--- config.mk ---
export PLATFORM = asap7
export DESIGN_NAME = ft245_sync_tx
export DESIGN_NICKNAME = d
export VERILOG_FILES = /design/src/rtl/ft245_sync_tx.sv
export SDC_FILE = /design/constraint.sdc
export NUM_CORES = 1
export LEC_CHECK = 0
export ABC_AREA = 1
export BUFFER_PORTS_ARGS = -buffer_cell BUFx2_ASAP7_75t_R
export CAP_MARGIN = 30
export CORE_MARGIN = 1.5
export CORE_UTILIZATION = 55
export CORNER = TC
export CTS_BUF_LIST = BUFx2_ASAP7_75t_R
export CTS_CLUSTER_SIZE = 8
export DETAILED_ROUTE_END_ITERATION = 10
export GPL_ROUTABILITY_DRIVEN = 1
export PLACE_DENSITY_LB_ADDON = 0.1
export SLEW_MARGIN = 20
export SYNTH_ARGS = -nofsm -noshare
export SYNTH_HDL_FRONTEND = slang
export SYNTH_SLANG_ARGS = --single-unit
export TNS_END_PERCENT = 100
--- constraint.sdc ---
# times in ps, capacitances in fF
create_clock -name clk -period 295 [get_ports clk]
set_clock_uncertainty 10 [all_clocks]
set_input_delay 44.25 -clock clk [delete_from_list [all_inputs] [get_ports clk]]
set_output_delay 44.25 -clock clk [all_outputs]
set_load 5 [all_outputs]
--- src/rtl/ft245_sync_tx.sv ---
// FT2232H 245 synchronous-FIFO transmit engine: drains FIFO B through a skid
// buffer onto WR#/data, throttled by TXE#, and flushes with SIWU# after bursts.
module ft245_sync_tx #(
    parameter int DATA_W    = 8,
    parameter int BUF_DEPTH = 4,
    parameter int SIWU_IDLE = 16,
    parameter int CNT_W     = 16
) (
    input  logic              clk,
    input  logic              rst_n,
    input  logic              tx_grant,
    input  logic              efb_n,
    output logic              fifo_rd,
    input  logic [DATA_W-1:0] fifo_dout,
    input  logic              txe_n,
    output logic              wr_n,
    output logic [DATA_W-1:0] ft_data,
    output logic              siwu_n,
    output logic [CNT_W-1:0]  tx_count,
    output logic              busy
);

    localparam int PTR_W = (BUF_DEPTH > 1) ? $clog2(BUF_DEPTH) : 1;
    localparam int OCC_W = PTR_W + 1;
    localparam int IDL_W = (SIWU_IDLE > 1) ? $clog2(SIWU_IDLE) : 1;
    localparam logic [OCC_W-1:0] DEPTH_C  = OCC_W'(BUF_DEPTH);
    localparam logic [IDL_W-1:0] IDL_LAST = IDL_W'(SIWU_IDLE - 1);

    typedef enum logic [1:0] {IDLE, STREAM, WAIT, FLUSH} state_t;

    logic [DATA_W-1:0] mem [BUF_DEPTH];
    logic [PTR_W-1:0]  rd_ptr, wr_ptr, rd_ptr_inc;
    logic [OCC_W-1:0]  occ, occ_ap, occ_nx;
    logic              inflight;
    logic [IDL_W-1:0]  idle_cnt;
    state_t            state, state_nx;
    logic              accept, push, wr_go;

    assign accept     = ~wr_n & ~txe_n;
    assign push       = inflight;
    assign occ_ap     = occ - OCC_W'(accept);
    assign occ_nx     = occ_ap + OCC_W'(push);
    assign rd_ptr_inc = rd_ptr + PTR_W'(1);
    assign wr_go      = tx_grant & ~txe_n & (occ_nx != '0);

    // Combinational so the FIFO's empty flag, updated after its pop edge, is
    // honoured on the very next cycle; room counts the read still in flight.
    assign fifo_rd = rst_n & tx_grant & efb_n & (state != FLUSH) & (occ_nx < DEPTH_C);

    assign busy = (occ != '0) | inflight | (state != IDLE);

    always_comb begin
        state_nx = state;
        case (state)
            IDLE:    if (wr_go || !wr_n) state_nx = STREAM;
            STREAM:  if (occ_nx == '0 && !fifo_rd) state_nx = WAIT;
            WAIT: begin
                if (push)                      state_nx = STREAM;
                else if (idle_cnt == IDL_LAST) state_nx = FLUSH;
            end
            FLUSH:   state_nx = IDLE;
            default: state_nx = IDLE;
        endcase
    end

    always_ff @(posedge clk) begin
        if (push) mem[wr_ptr] <= fifo_dout;
    end

    always_ff @(posedge clk or negedge rst_n) begin
        if (!rst_n) begin
            rd_ptr   <= '0;
            wr_ptr   <= '0;
            occ      <= '0;
            inflight <= 1'b0;
            wr_n     <= 1'b1;
            ft_data  <= '0;
            siwu_n   <= 1'b1;
            tx_count <= '0;
            idle_cnt <= '0;
            state    <= IDLE;
        end else begin
            if (push) wr_ptr <= wr_ptr + PTR_W'(1);
            if (accept) begin
                rd_ptr   <= rd_ptr_inc;
                tx_count <= tx_count + CNT_W'(1);
            end
            occ      <= occ_nx;
            inflight <= fifo_rd;
            wr_n     <= ~wr_go;
            // Head changes only on a push into an empty slot or a pop that leaves data.
            if (push && occ_ap == '0)
                ft_data <= fifo_dout;
            else if (accept && occ_ap != '0)
                ft_data <= mem[rd_ptr_inc];
            state    <= state_nx;
            siwu_n   <= (state_nx != FLUSH);
            if (state == WAIT && state_nx == WAIT)
                idle_cnt <= idle_cnt + IDL_W'(1);
            else
                idle_cnt <= '0;
        end
    end

endmodule

--- asap7_excerpts/config.mk ---
# Excerpt of asap7/config.mk
# A value set with ?= is a default, which the design's own settings replace.
export DONT_USE_CELLS          = *x1p*_ASAP7* *xp*_ASAP7*
export DONT_USE_CELLS          += SDF* ICG*
export IO_PLACER_H             ?= M4
export IO_PLACER_V             ?= M5
export PLACE_DENSITY ?= 0.60
export MIN_ROUTING_LAYER       ?= M2
export MIN_CLK_ROUTING_LAYER   ?= M4
export MAX_ROUTING_LAYER       ?= M7
--- asap7_excerpts/tech.lef ---
# Excerpt of asap7/lef/asap7_tech_1x_201209.lef
LAYER M1
  TYPE ROUTING ;
  DIRECTION VERTICAL ;
  PITCH 0.036 ;
  WIDTH 0.018 ;
END M1
LAYER M2
  TYPE ROUTING ;
  DIRECTION HORIZONTAL ;
  WIDTH 0.018 ;
  PITCH 0.045 0.036 ;
END M2
LAYER M3
  TYPE ROUTING ;
  DIRECTION VERTICAL ;
  PITCH 0.036 ;
  WIDTH 0.018 ;
END M3
LAYER M4
  TYPE ROUTING ;
  DIRECTION HORIZONTAL ;
  PITCH 0.048 ;
  WIDTH 0.024 ;
END M4
LAYER M5
  TYPE ROUTING ;
  DIRECTION VERTICAL ;
  PITCH 0.048 ;
  WIDTH 0.024 ;
END M5
LAYER M6
  TYPE ROUTING ;
  DIRECTION HORIZONTAL ;
  PITCH 0.064 ;
  WIDTH 0.032 ;
END M6
LAYER M7
  TYPE ROUTING ;
  DIRECTION VERTICAL ;
  PITCH 0.064 ;
  WIDTH 0.032 ;
  TYPE ROUTING ;
  DIRECTION VERTICAL ;
END M7
# Excerpt of asap7/lef/asap7sc7p5t_28_R_1x_220121a.lef
SITE asap7sc7p5t
  CLASS CORE ;
  SIZE 0.054 BY 0.270 ;
END asap7sc7p5t
--- asap7_excerpts/setRC.tcl ---
# Excerpt of asap7/setRC.tcl
# kohm/um and fF/um, for estimates until the routed wires are extracted.
set_layer_rc -layer M2 -resistance 4.62311E-02 -capacitance 1.84542E-01
set_layer_rc -layer M3 -resistance 3.63251E-02 -capacitance 1.53955E-01
set_layer_rc -layer M4 -resistance 2.03083E-02 -capacitance 1.89434E-01
set_layer_rc -layer M5 -resistance 1.93005E-02 -capacitance 1.71593E-01
set_layer_rc -layer M6 -resistance 1.18619E-02 -capacitance 1.76146E-01
set_layer_rc -layer M7 -resistance 1.25311E-02 -capacitance 1.47030E-01
set_wire_rc -signal -resistance 3.23151E-02 -capacitance 1.73323E-01
set_wire_rc -clock -resistance 5.13971E-02 -capacitance 1.44549E-01
--- asap7_excerpts/cells.lib ---
/* An excerpt, not the whole library; the values are those that the flow read. Cells: for some kinds
   of gate, the type with the most instances after synthesis. Some cells of the worst setup path
   after layout are included. Some of that path's arcs have their delay table, with only the index
   points near the path's slews and loads. Where several tables fit an arc's edges, the slowest sets
   its delay; tables that set no delay on this path are left out. The other tables are samples, cut
   to their first index points. Units and nominal conditions, the same in each file, are given once.
   Other cells, attributes and tables are omitted. */
/* asap7/lib/NLDM/asap7sc7p5t_AO_RVT_TT_nldm_211120.lib.gz */
library (asap7sc7p5t_AO_RVT_TT_nldm_211120) {
  delay_model : table_lookup;
  capacitive_load_unit (1,ff);
  leakage_power_unit : "1pW";
  time_unit : "1ps";
  voltage_unit : "1V";
  nom_temperature : 25;
  nom_voltage : 0.7;
  operating_conditions (PVT_0P7V_25C) {
    process : 1;
    temperature : 25;
    voltage : 0.7;
  }
  lu_table_template (delay_template_7x7_x1) {
    variable_1 : input_net_transition;
    variable_2 : total_output_net_capacitance;
  }
  cell (AO21x1_ASAP7_75t_R) {
    area : 0.08748;
    leakage_power () {
      value : 121.333;
    }
    pin (Y) {
      direction : output;
      function : "(A1 * A2) + (B)";
    }
    pin (A1) {
      direction : input;
      capacitance : 0.556025;
    }
    pin (A2) {
      direction : input;
      capacitance : 0.57002;
    }
    pin (B) {
      direction : input;
      capacitance : 0.570737;
    }
  }
  cell (AOI21x1_ASAP7_75t_R) {
    area : 0.11664;
    pin (Y) {
      direction : output;
      function : "(!A1 * !B) + (!A2 * !B)";
      timing () {
        related_pin : "A1";
        timing_sense : negative_unate;
        timing_type : combinational;
        cell_rise (delay_template_7x7_x1) {
          index_1 ("20, 40, 80");
          index_2 ("1.44, 2.88");
          values ( \
            "16.4899, 22.2574", \
            "20.1967, 27.066", \
            "25.655, 34.1031" \
          );
        }
      }
    }
    pin (A1) {
      direction : input;
      capacitance : 1.11252;
    }
    pin (A2) {
      direction : input;
      capacitance : 0.963289;
    }
    pin (B) {
      direction : input;
      capacitance : 1.13437;
    }
  }
}
/* asap7/lib/NLDM/asap7sc7p5t_INVBUF_RVT_TT_nldm_220122.lib.gz */
library (asap7sc7p5t_INVBUF_RVT_TT_nldm_211120) {
  lu_table_template (delay_template_7x7_x1) {
    variable_1 : input_net_transition;
    variable_2 : total_output_net_capacitance;
  }
  cell (BUFx6f_ASAP7_75t_R) {
    area : 0.1458;
    pin (Y) {
      direction : output;
      function : "A";
      timing () {
        related_pin : "A";
        timing_sense : positive_unate;
        timing_type : combinational;
        cell_rise (delay_template_7x7_x1) {
          index_1 ("5, 10, 20");
          index_2 ("2.88, 5.76");
          values ( \
            "14.6889, 17.1104", \
            "16.4199, 18.8364", \
            "19.7255, 22.1322" \
          );
        }
      }
    }
    pin (A) {
      direction : input;
      capacitance : 1.20287;
    }
  }
  cell (INVx1_ASAP7_75t_R) {
    area : 0.04374;
    leakage_power () {
      value : 51.1588;
    }
    pin (Y) {
      direction : output;
      function : "!A";
    }
    pin (A) {
      direction : input;
      capacitance : 0.619928;
    }
  }
  cell (INVx5_ASAP7_75t_R) {
    area : 0.10206;
    pin (Y) {
      direction : output;
      function : "!A";
      timing () {
        related_pin : "A";
        timing_sense : negative_unate;
        timing_type : combinational;
        cell_rise (delay_template_7x7_x1) {
          index_1 ("10, 20, 40");
          index_2 ("2.88, 5.76, 11.52");
          values ( \
            "7.86283, 10.3003, 14.9342", \
            "10.396, 13.6322, 18.6898", \
            "13.8627, 18.4145, 25.2708" \
          );
        }
      }
    }
    pin (A) {
      direction : input;
      capacitance : 2.90749;
    }
  }
}
/* asap7/lib/NLDM/asap7sc7p5t_OA_RVT_TT_nldm_211120.lib.gz */
library (asap7sc7p5t_OA_RVT_TT_nldm_211120) {
  lu_table_template (delay_template_7x7_x1) {
    variable_1 : input_net_transition;
    variable_2 : total_output_net_capacitance;
  }
  cell (OAI21x1_ASAP7_75t_R) {
    area : 0.11664;
    pin (Y) {
      direction : output;
      function : "(!A1 * !A2) + (!B)";
      timing () {
        related_pin : "A1";
        timing_sense : negative_unate;
        timing_type : combinational;
        cell_fall (delay_template_7x7_x1) {
          index_1 ("10, 20");
          index_2 ("1.44, 2.88");
          values ( \
            "10.9496, 15.1471", \
            "12.9974, 17.48" \
          );
        }
      }
    }
    pin (A1) {
      direction : input;
      capacitance : 1.1124;
    }
    pin (A2) {
      direction : input;
      capacitance : 0.952497;
    }
    pin (B) {
      direction : input;
      capacitance : 1.25069;
    }
  }
}
/* asap7/lib/NLDM/asap7sc7p5t_SEQ_RVT_TT_nldm_220123.lib */
library (asap7sc7p5t_SEQ_RVT_TT_nldm_220123) {
  lu_table_template (delay_template_7x7) {
    variable_1 : input_net_transition;
    variable_2 : total_output_net_capacitance;
  }
  cell (DFFASRHQNx1_ASAP7_75t_R) {
    area : 0.37908;
    pin (QN) {
      direction : output;
      function : "IQN";
      timing () {
        related_pin : "CLK";
        timing_sense : non_unate;
        timing_type : rising_edge;
        cell_fall (delay_template_7x7) {
          index_1 ("10, 20, 40, 80");
          index_2 ("1.44, 2.88");
          values ( \
            "59.8579, 68.9454", \
            "63.2169, 72.3062", \
            "68.8819, 77.9739", \
            "77.1001, 86.1947" \
          );
        }
      }
    }
    pin (CLK) {
      direction : input;
      capacitance : 0.462899;
    }
    pin (D) {
      direction : input;
      capacitance : 0.561679;
    }
    pin (RESETN) {
      direction : input;
      capacitance : 0.73979;
    }
    pin (SETN) {
      direction : input;
      capacitance : 1.07945;
    }
    ff (IQN,IQNN) {
      clear : "!SETN";
      clocked_on : "CLK";
      next_state : "!D";
      preset : "!RESETN";
    }
  }
}
/* asap7/lib/NLDM/asap7sc7p5t_SIMPLE_RVT_TT_nldm_211120.lib.gz */
library (asap7sc7p5t_SIMPLE_RVT_TT_nldm_211120) {
  lu_table_template (delay_template_7x7_x1) {
    variable_1 : input_net_transition;
    variable_2 : total_output_net_capacitance;
  }
  power_lut_template (power_template_7x7_x1) {
    variable_1 : input_transition_time;
    variable_2 : total_output_net_capacitance;
  }
  cell (NOR2x1_ASAP7_75t_R) {
    area : 0.08748;
    leakage_power () {
      value : 82.0628;
    }
    pin (Y) {
      direction : output;
      function : "(!A * !B)";
      internal_power () {
        related_pin : "B";
        rise_power (power_template_7x7_x1) {
          index_1 ("5, 10");
          index_2 ("0.72, 1.44, 2.88");
          values ( \
            "0.228081, 0.232551, 0.235763", \
            "0.22085, 0.227728, 0.229636" \
          );
        }
      }
    }
    pin (A) {
      direction : input;
      capacitance : 1.00136;
    }
    pin (B) {
      direction : input;
      capacitance : 1.01718;
    }
  }
  cell (XOR2x2_ASAP7_75t_R) {
    area : 0.16038;
    pin (Y) {
      direction : output;
      function : "(A * !B) + (!A * B)";
      timing () {
        related_pin : "B";
        timing_sense : negative_unate;
        timing_type : combinational;
        when : "A";
        cell_rise (delay_template_7x7_x1) {
          index_1 ("20, 40");
          index_2 ("1.44, 2.88");
          values ( \
            "37.7394, 41.5295", \
            "43.6157, 47.4716" \
          );
        }
      }
    }
    pin (A) {
      direction : input;
      capacitance : 0.920837;
    }
    pin (B) {
      direction : input;
      capacitance : 0.972031;
    }
  }
}
Word-level counts from Yosys, hierarchy flattened
Memories as Yosys holds them, arrays and structs flattened.
Index checks and enable logic that the tools add are counted.
{ "classes": {"n_mux": 10, "eq_ne": 7, "n_addsub": 6, "n_reduce_logical": 15, "magnitude_cmp": 1, "bitwise": 12} }
{ "op_table": {"columns": ["op", "count"], "rows": [
  ["$add A16 B1 Y16 const B", 1],
  ["$mux W8", 2],
  ["$reduce_bool A3 Y1", 3],
  ["$mux W2", 4],
  ["$pmux W2 S4", 1],
  ["$and A1 B1 Y1", 7],
  ["$eq A2 B2 Y1 const B", 3],
  ["$logic_not A3 Y1", 2],
  ["$add A2 B1 Y2 const B", 2],
  ["$add A4 B1 Y4 const B", 1],
  ["$eq A4 B4 Y1 const B", 1],
  ["$logic_and A1 B1 Y1", 4],
  ["$mux W4", 1],
  ["$ne A2 B2 Y1 const B", 2],
  ["$reduce_bool A2 Y1", 2],
  ["$add A3 B1 Y3", 1],
  ["$lt A3 B3 Y1 const B", 1],
  ["$not A1 Y1", 3],
  ["$sub A3 B1 Y3", 1],
  ["$eq A2 B1 Y1 const B", 1],
  ["$logic_not A1 Y1", 2],
  ["$logic_not A2 Y1", 1],
  ["$mux W1", 2],
  ["$or A1 B1 Y1", 2],
  ["$logic_or A1 B1 Y1", 1]
]} }
{ "word_totals": {"out_inout_bits": 28, "ram_bits": 32, "register_bits": 40, "memories": 1} }
{ "mem_list": {"columns": ["name", "depth", "word_bits", "rd", "rd_ports_with_merged_regs", "wr", "line_no", "source"], "rows": [
  ["mem", 4, 8, 1, 0, 1, "31", "logic [DATA_W-1:0] mem [BUF_DEPTH];"]
]} }

Logic depth before layout (Yosys ltp)
{ "depth": {"ltp_word": 13, "mapped_depth": 10, "mapped_depth_nobuf": 10} }

Least setup slack after synthesis
Ideal clock, no wire load.
{ "synth_path": {"kind": "reg-to-reg", "from": "register wr_n", "to": "register ft_data[4]", "t_arrival_ps": 287.7, "setup_time_ps": 26.9, "slack_ps": -29.6, "stages_incl_launch_ff": 10, "period_less_slack_ps": 324.6, "required_time_ps": 258.1, "path_cell_list": "DFFASRHQNx1 > INVx5 > OAI21x1 > NAND2x1 > NOR2x1 > NOR2x1 > NOR2x2 > AO21x1 > AO21x1 > OAI21x1"} }
{ "synth_between": {"elab_chain_cells": 6} }
{ "synth_lines": {"columns": ["element", "line_no", "source"], "rows": [
  ["start, declared", "16", "output logic wr_n,"],
  ["start signal, assigned", "90", "wr_n <= ~wr_go;"],
  ["$not A1 Y1 (*)", "39", "assign accept = ~wr_n & ~txe_n;"],
  ["$and A1 B1 Y1 (*)", "39", null],
  ["$sub A3 B1 Y3", "41", "assign occ_ap = occ - OCC_W'(accept);"],
  ["$logic_not A3 Y1 / $reduce_bool A3 Y1 (equally long branches)", "92, 94", null],
  ["$logic_and A1 B1 Y1, on equally long branches", "92, 94", null],
  ["$mux W8 / $reduce_bool A2 Y1 (equally long branches)", null, null],
  ["end signal, assigned", "93", "ft_data <= fifo_dout;"],
  ["end signal, assigned", "95", "ft_data <= mem[rd_ptr_inc];"],
  ["end, declared", "17", "output logic [DATA_W-1:0] ft_data,"]
]} }
Every way passes the cells marked *; elsewhere a longest branch is shown, timed or not.
A chain may end at the register's enable or synchronous reset.

Worst setup path in the final report
{ "layout_path": {"from": "register wr_n", "to": "output port fifo_rd"} }
{ "layout_between": {"elab_chain_cells": 6} }
{ "layout_lines": {"columns": ["element", "line_no", "source"], "rows": [
  ["$not A1 Y1", "39", null],
  ["$and A1 B1 Y1", "39", null],
  ["$sub A3 B1 Y3", "41", null],
  ["$add A3 B1 Y3", "42", "assign occ_nx = occ_ap + OCC_W'(push);"],
  ["named net occ_nx[2]", "33", "logic [OCC_W-1:0] occ, occ_ap, occ_nx;"],
  ["$lt A3 B3 Y1", "48", "assign fifo_rd = rst_n & tx_grant & efb_n & (state != FLUSH) & (occ_nx < DEPTH_C);"],
  ["$and A1 B1 Y1", "48", null],
  ["end, declared", "13", "output logic fifo_rd,"]
]} }
The timed path passes the listed nets, and every way through them passes these cells.

Use of the excerpt's cells after synthesis
{ "synth_cells_by_type": {"columns": ["cell", "count", "total_area_um2"], "rows": [
  ["INVx1", 51, 2.231],
  ["NOR2x1", 49, 4.287],
  ["AO21x1", 42, 3.674],
  ["DFFASRHQNx1", 40, 15.163],
  ["XOR2x2", 17, 2.726],
  ["OAI21x1", 14, 1.633],
  ["AOI21x1", 6, 0.700],
  ["INVx5", 1, 0.102],
  ["types not in the excerpt (29)", 130, 19.873],
  ["total", 350, 50.388]
]} }

Cell delays on the worst setup path of the routed design
Loads are pin plus wire capacitance. Wire resistance can move a delay away from a plain table lookup.
{ "layout_path_start": {"kind": "reg-to-output", "launch_clock_arrival_ps": 65.1} }
{ "layout_arcs": {"columns": ["cell", "arc", "edges", "input_wire_delay_ps", "input_slew_ps", "load_fF", "cell_delay_ps"], "rows": [
  ["DFFASRHQNx1", "CLK to QN", "rise to fall", 0.0, 38.7, 2.69, 76.3],
  ["BUFx6f", "A to Y", "fall to fall", 0.2, 37.2, 4.79, 27.8],
  ["INVx5", "A to Y", "fall to rise", 0.3, 11.4, 3.89, 9.0],
  ["OAI21x1", "A1 to Y", "rise to fall", 0.2, 10.3, 2.07, 12.8],
  ["AOI21x1", "A1 to Y", "fall to rise", 0.2, 20.9, 1.99, 18.8],
  ["OAI21x1", "B to Y", "rise to fall", 0.2, 29.4, 1.91, 18.6],
  ["XOR2x2", "B to Y", "fall to rise", 0.2, 21.4, 2.28, 40.3],
  ["INVx2", "A to Y", "rise to fall", 0.3, 16.5, 2.80, 11.6],
  ["NOR2x2", "B to Y", "fall to rise", 0.2, 13.3, 2.08, 12.1],
  ["BUFx6f", "A to Y", "rise to rise", 0.3, 16.5, 5.19, 20.2]
]} }
{ "layout_path_end": {"t_arrival_ps": 315.5, "required_time_ps": 240.8, "slack_ps": -74.7} }

==> run summary <==
Wire segments on M4 add up to 75 um in the final route. The worst setup path is captured at an output pin. For the global router's overall resource usage, the log shows 0.07177. The number of warnings printed during yosys synthesis came out at 1.

Setup violations remaining at the end of the flow were counted as 28. The die covers 158.0 um2. The clock sink count was 72.

In this run the power spent charging and discharging nets is 533.6 uW. The run gives 9 as the number of buffers added by the clock tree synthesis step. Clock tree synthesis selected as its root buffer the cell BUFx2. The class of the most critical setup path was register to output pin. Dividing the detail-routed wire length by the instance count gives 1.587 um. In the final timing run, aggregate negative setup slack is -1001 ps. The worst path setup slack after routing came out at -74.72 ps. For the total leakage power, the log shows 0.05376 uW. The horizontal die dimension works out to 12.57 um. The multi-input combinational cell area was 23.26 um2. The fmax came out at 2705 MHz.

Part of the power in registers: 0.404. The H-tree was split into 3 levels. After detailed placement, the design holds a cell count of 521. The internal power of the cells totals 799.5 uW.

STA classifies the critical path startpoint as a register. The share of the clock period used by the worst path after layout is 1.253, and the number of unique standard cell types used by synthesis is 37. The largest net degree at the start of global routing came out at 41.

For the number of maximum-capacitance violations, the log shows 0. For the latest clock arrival within the worst-skew pair, the log shows 65 ps. For the headroom to the max-slew limit, the log shows 0.5746. Amount of wire on M3 after detailed routing: 444 um. The final reports fail on negative setup slack. The biggest cell delay along the critical path was 76 ps; the final standard cell area without fillers was 64.76 um2. The average via count per standard cell is 6.031. Counting flops and latches in the post-synthesis netlist gives 72. The proportion of netlist area held by the largest area contributor works out to 0.3009. The category of cells accounting for the largest share of critical-path delay is flip-flops. Across all hold checks on the routed design, the worst slack comes to 5.406 ps. The logs give 0.4861 for the fraction of the yosys area taken by sequential cells and 0.5579 for the effective utilization at floorplan. The number of antenna diodes in the final layout is 0. Among all flip-flop cells after synthesis, the most frequent one is DFFASRHQNx1. The number of vias after detailed routing is 3462, and the number of placed I/O pins is 41.

Across the VDD grid, the largest voltage drop is 6.123 mV. At the worst endpoint, the required time is 241 ps. The run gives 0.7170 as the share of the core filled with cells in the final layout. The number of slew-limit violations in the final report is 0, and the HPWL reported at the end of detailed placement is 684.1 um. The last weighted congestion value of the routability-driven placer came out at 0.5417. The number of buffers and inverters on the critical path is 4. The global-route wire length before repair was 1508 um. By count the netlist is led by INVx1 (51), NOR2x1 (49), AO21x1 (42), DFFASRHQNx1 (40), DFFHQNx1 (32). The minimum clock period is 369.7 ps. Buffer depth of the longest clock path: 2. The total of buffers placed on input and output ports is 40, and the fraction of layout cells with a size suffix above 1 is 0.3710. Among all stages on the critical path, the largest delay is contributed by DFFASRHQNx1. For the total of fill cells in the finished design, the log shows 484. Summed over all instances, the cell type with the most area after synthesis is DFFASRHQNx1. The run gives 0.483 as the share of total power in combinational logic. For the cell count after synthesis, the log shows 350.

The proportion of register bits with asynchronous set or reset after synthesis came out at 0.5556. Most numerous cell in the Yosys netlist: INVx1. The share of power burned in the clock network is 0.113, and the pin slew with the least headroom to its limit is 136.1 ps. TritonCTS built the clock tree. Dividing total power by cell area gives a power density of 20590 nW/um2. The detailed router put a total of 364 um of wire on M2.

For the count of final hold-check violations, the log shows 0. The arrival time of the worst setup path was 315 ps; the count of antenna-violating nets left after detailed routing was 0. By area the synthesized netlist is led by DFFASRHQNx1 (30%), DFFHQNx1 (19%), NOR2x1 (8.5%), AO21x1 (7.3%), XOR2x2 (5.4%). The highest net fanout along the worst path works out to 3.

Row count: 35. The clock transition at the register clock pins on the worst setup and hold paths after CTS was 39 ps. The worst hold path class was input pin to register. Setup repair after global routing could not meet its margin everywhere.

Compared with the post-synthesis result, the final layout area differs by 28.53%. The sum of routed wire length over all layers is 911 um, and the floorplan core area is 90.32 um2. The logs give 512 for the number of nets in the finished design and 0 for the leftover overflow at the end of global routing. The flow ran to the end, but the final reports show violations.

Once placement finished, the instance area stood at 59.44 um2. The switching share of power was 0.4003. Averaged over all synthesized cells, the footprint is 0.1440 um2. The tools report the violation count after the first detailed-route iteration as 50.

The via count of the first global-routing pass was 3296; the height of the die was 12.57 um. DRC violation count after routing: 0. The critical path goes through BUFx6f, INVx5, OAI21x1, AOI21x1, OAI21x1, XOR2x2, INVx2, NOR2x2, BUFx6f. In this run the cell area of the synthesized design comes to 50.39 um2.

The sequential cell area in the final layout is 24.49 um2, and the final non-filler cell total is 574. For this run, the detailed router's first-pass iteration total came to 2.
-- cell families after synthesis --
family	count (synthesis)	synth area share
AOI/OAI and AO/OA	86	0.1800
xor gates and xnor gates	19	0.06047
buffers and inverters	63	0.06221
DFF	72	0.4861
other	1	0.0008681
and+or+nand+nor	109	0.2104
-- through the flow --
stage          power, uW  worst slack, ps
6_report            1333           -74.72
5_1_grt             1381           -86.79
4_1_cts             1316           -74.10
3_5_place_dp        1136           -23.43
3_3_place_gp        1128           -13.80
2_1_floorplan       1018           -25.26
-- layer usage --
metal,global-route usage,part of all wire
M6,0,0
M2,0.1649,0.40
M3,0.1424,0.49
M7,0,0
M5,0.02299,0.027
M4,0.01965,0.082
-- state kept, by name, indices dropped and copies added, names as in the netlist --
name,flops
ft_data,8
occ,3
wr_ptr,2
wr_n,1
tx_count,16
inflight,1
state,2
mem,32
siwu_n,1
rd_ptr,2
idle_cnt,4
-- path summary, 6_finish.rpt --
path	slack, ps	start	cells past startpoint	to
worst min register to register	45	ft_data[4]	1	ft_data[4]
worst min-delay path	5	tx_grant	5	wr_n
max in group asynchronous	181	rst_n	3	wr_n
worst max-delay path	-75	wr_n	9	fifo_rd
worst max register to register	-54	wr_n	12	idle_cnt[3]
min in group asynchronous	12	rst_n	3	ft_data[7]
-- cells in the final DEF (no fill, tap or decap), drive strengths merged --
cell	count
AND2	8
AND3	11
AND4	2
AND5	1
AO21	42
AO22	2
AO221	6
AO32	1
AOI21	6
AOI22	2
BUF	116
DFFASRHQN	40
DFFHQN	32
INV	62
NAND2	23
NAND3	4
NOR2	53
OA21	7
OA211	3
OAI21	14
OAI22	3
OR3	5
OR4	2
TIEHI	40
XNOR2	2
XOR2	17
-- worst min-delay path, delay by kind of cell --
kind / cells / cell delay, ps
simple gates: 1 / 18
buf+inv: 3 / 29
compound gates: 1 / 11
-- power groups by stage --
stage	registers, uW	logic (uW)	clock network (uW)
after detailed placement	553	583	0
after global routing	547	674	160
final	539	643	151
after CTS	539	625	152
after global placement	552	576	0
after floorplan	543	475	0
-- final cells by class --
type,instances,area share
multi-input combinational,214,0.3591
tie,40,0.02701
sequential,72,0.3782
clock inverter,7,0.008780
inverter,55,0.04007
timing repair buffer,107,0.1452
clock buffer,9,0.01013
tap,70,0.03152
-- timing repair --
item                                   4_1_cts  5_1_grt
pin swaps                                   12       12
gates resized for setup                     14        9
hold buffers                                 8        3
setup endpoints to repair                   22       28
cloned                                       0        0
endpoints found under the hold margin       30        3
setup buffers                               19       11
No activity file was read; power rests on OpenSTA's default activity.
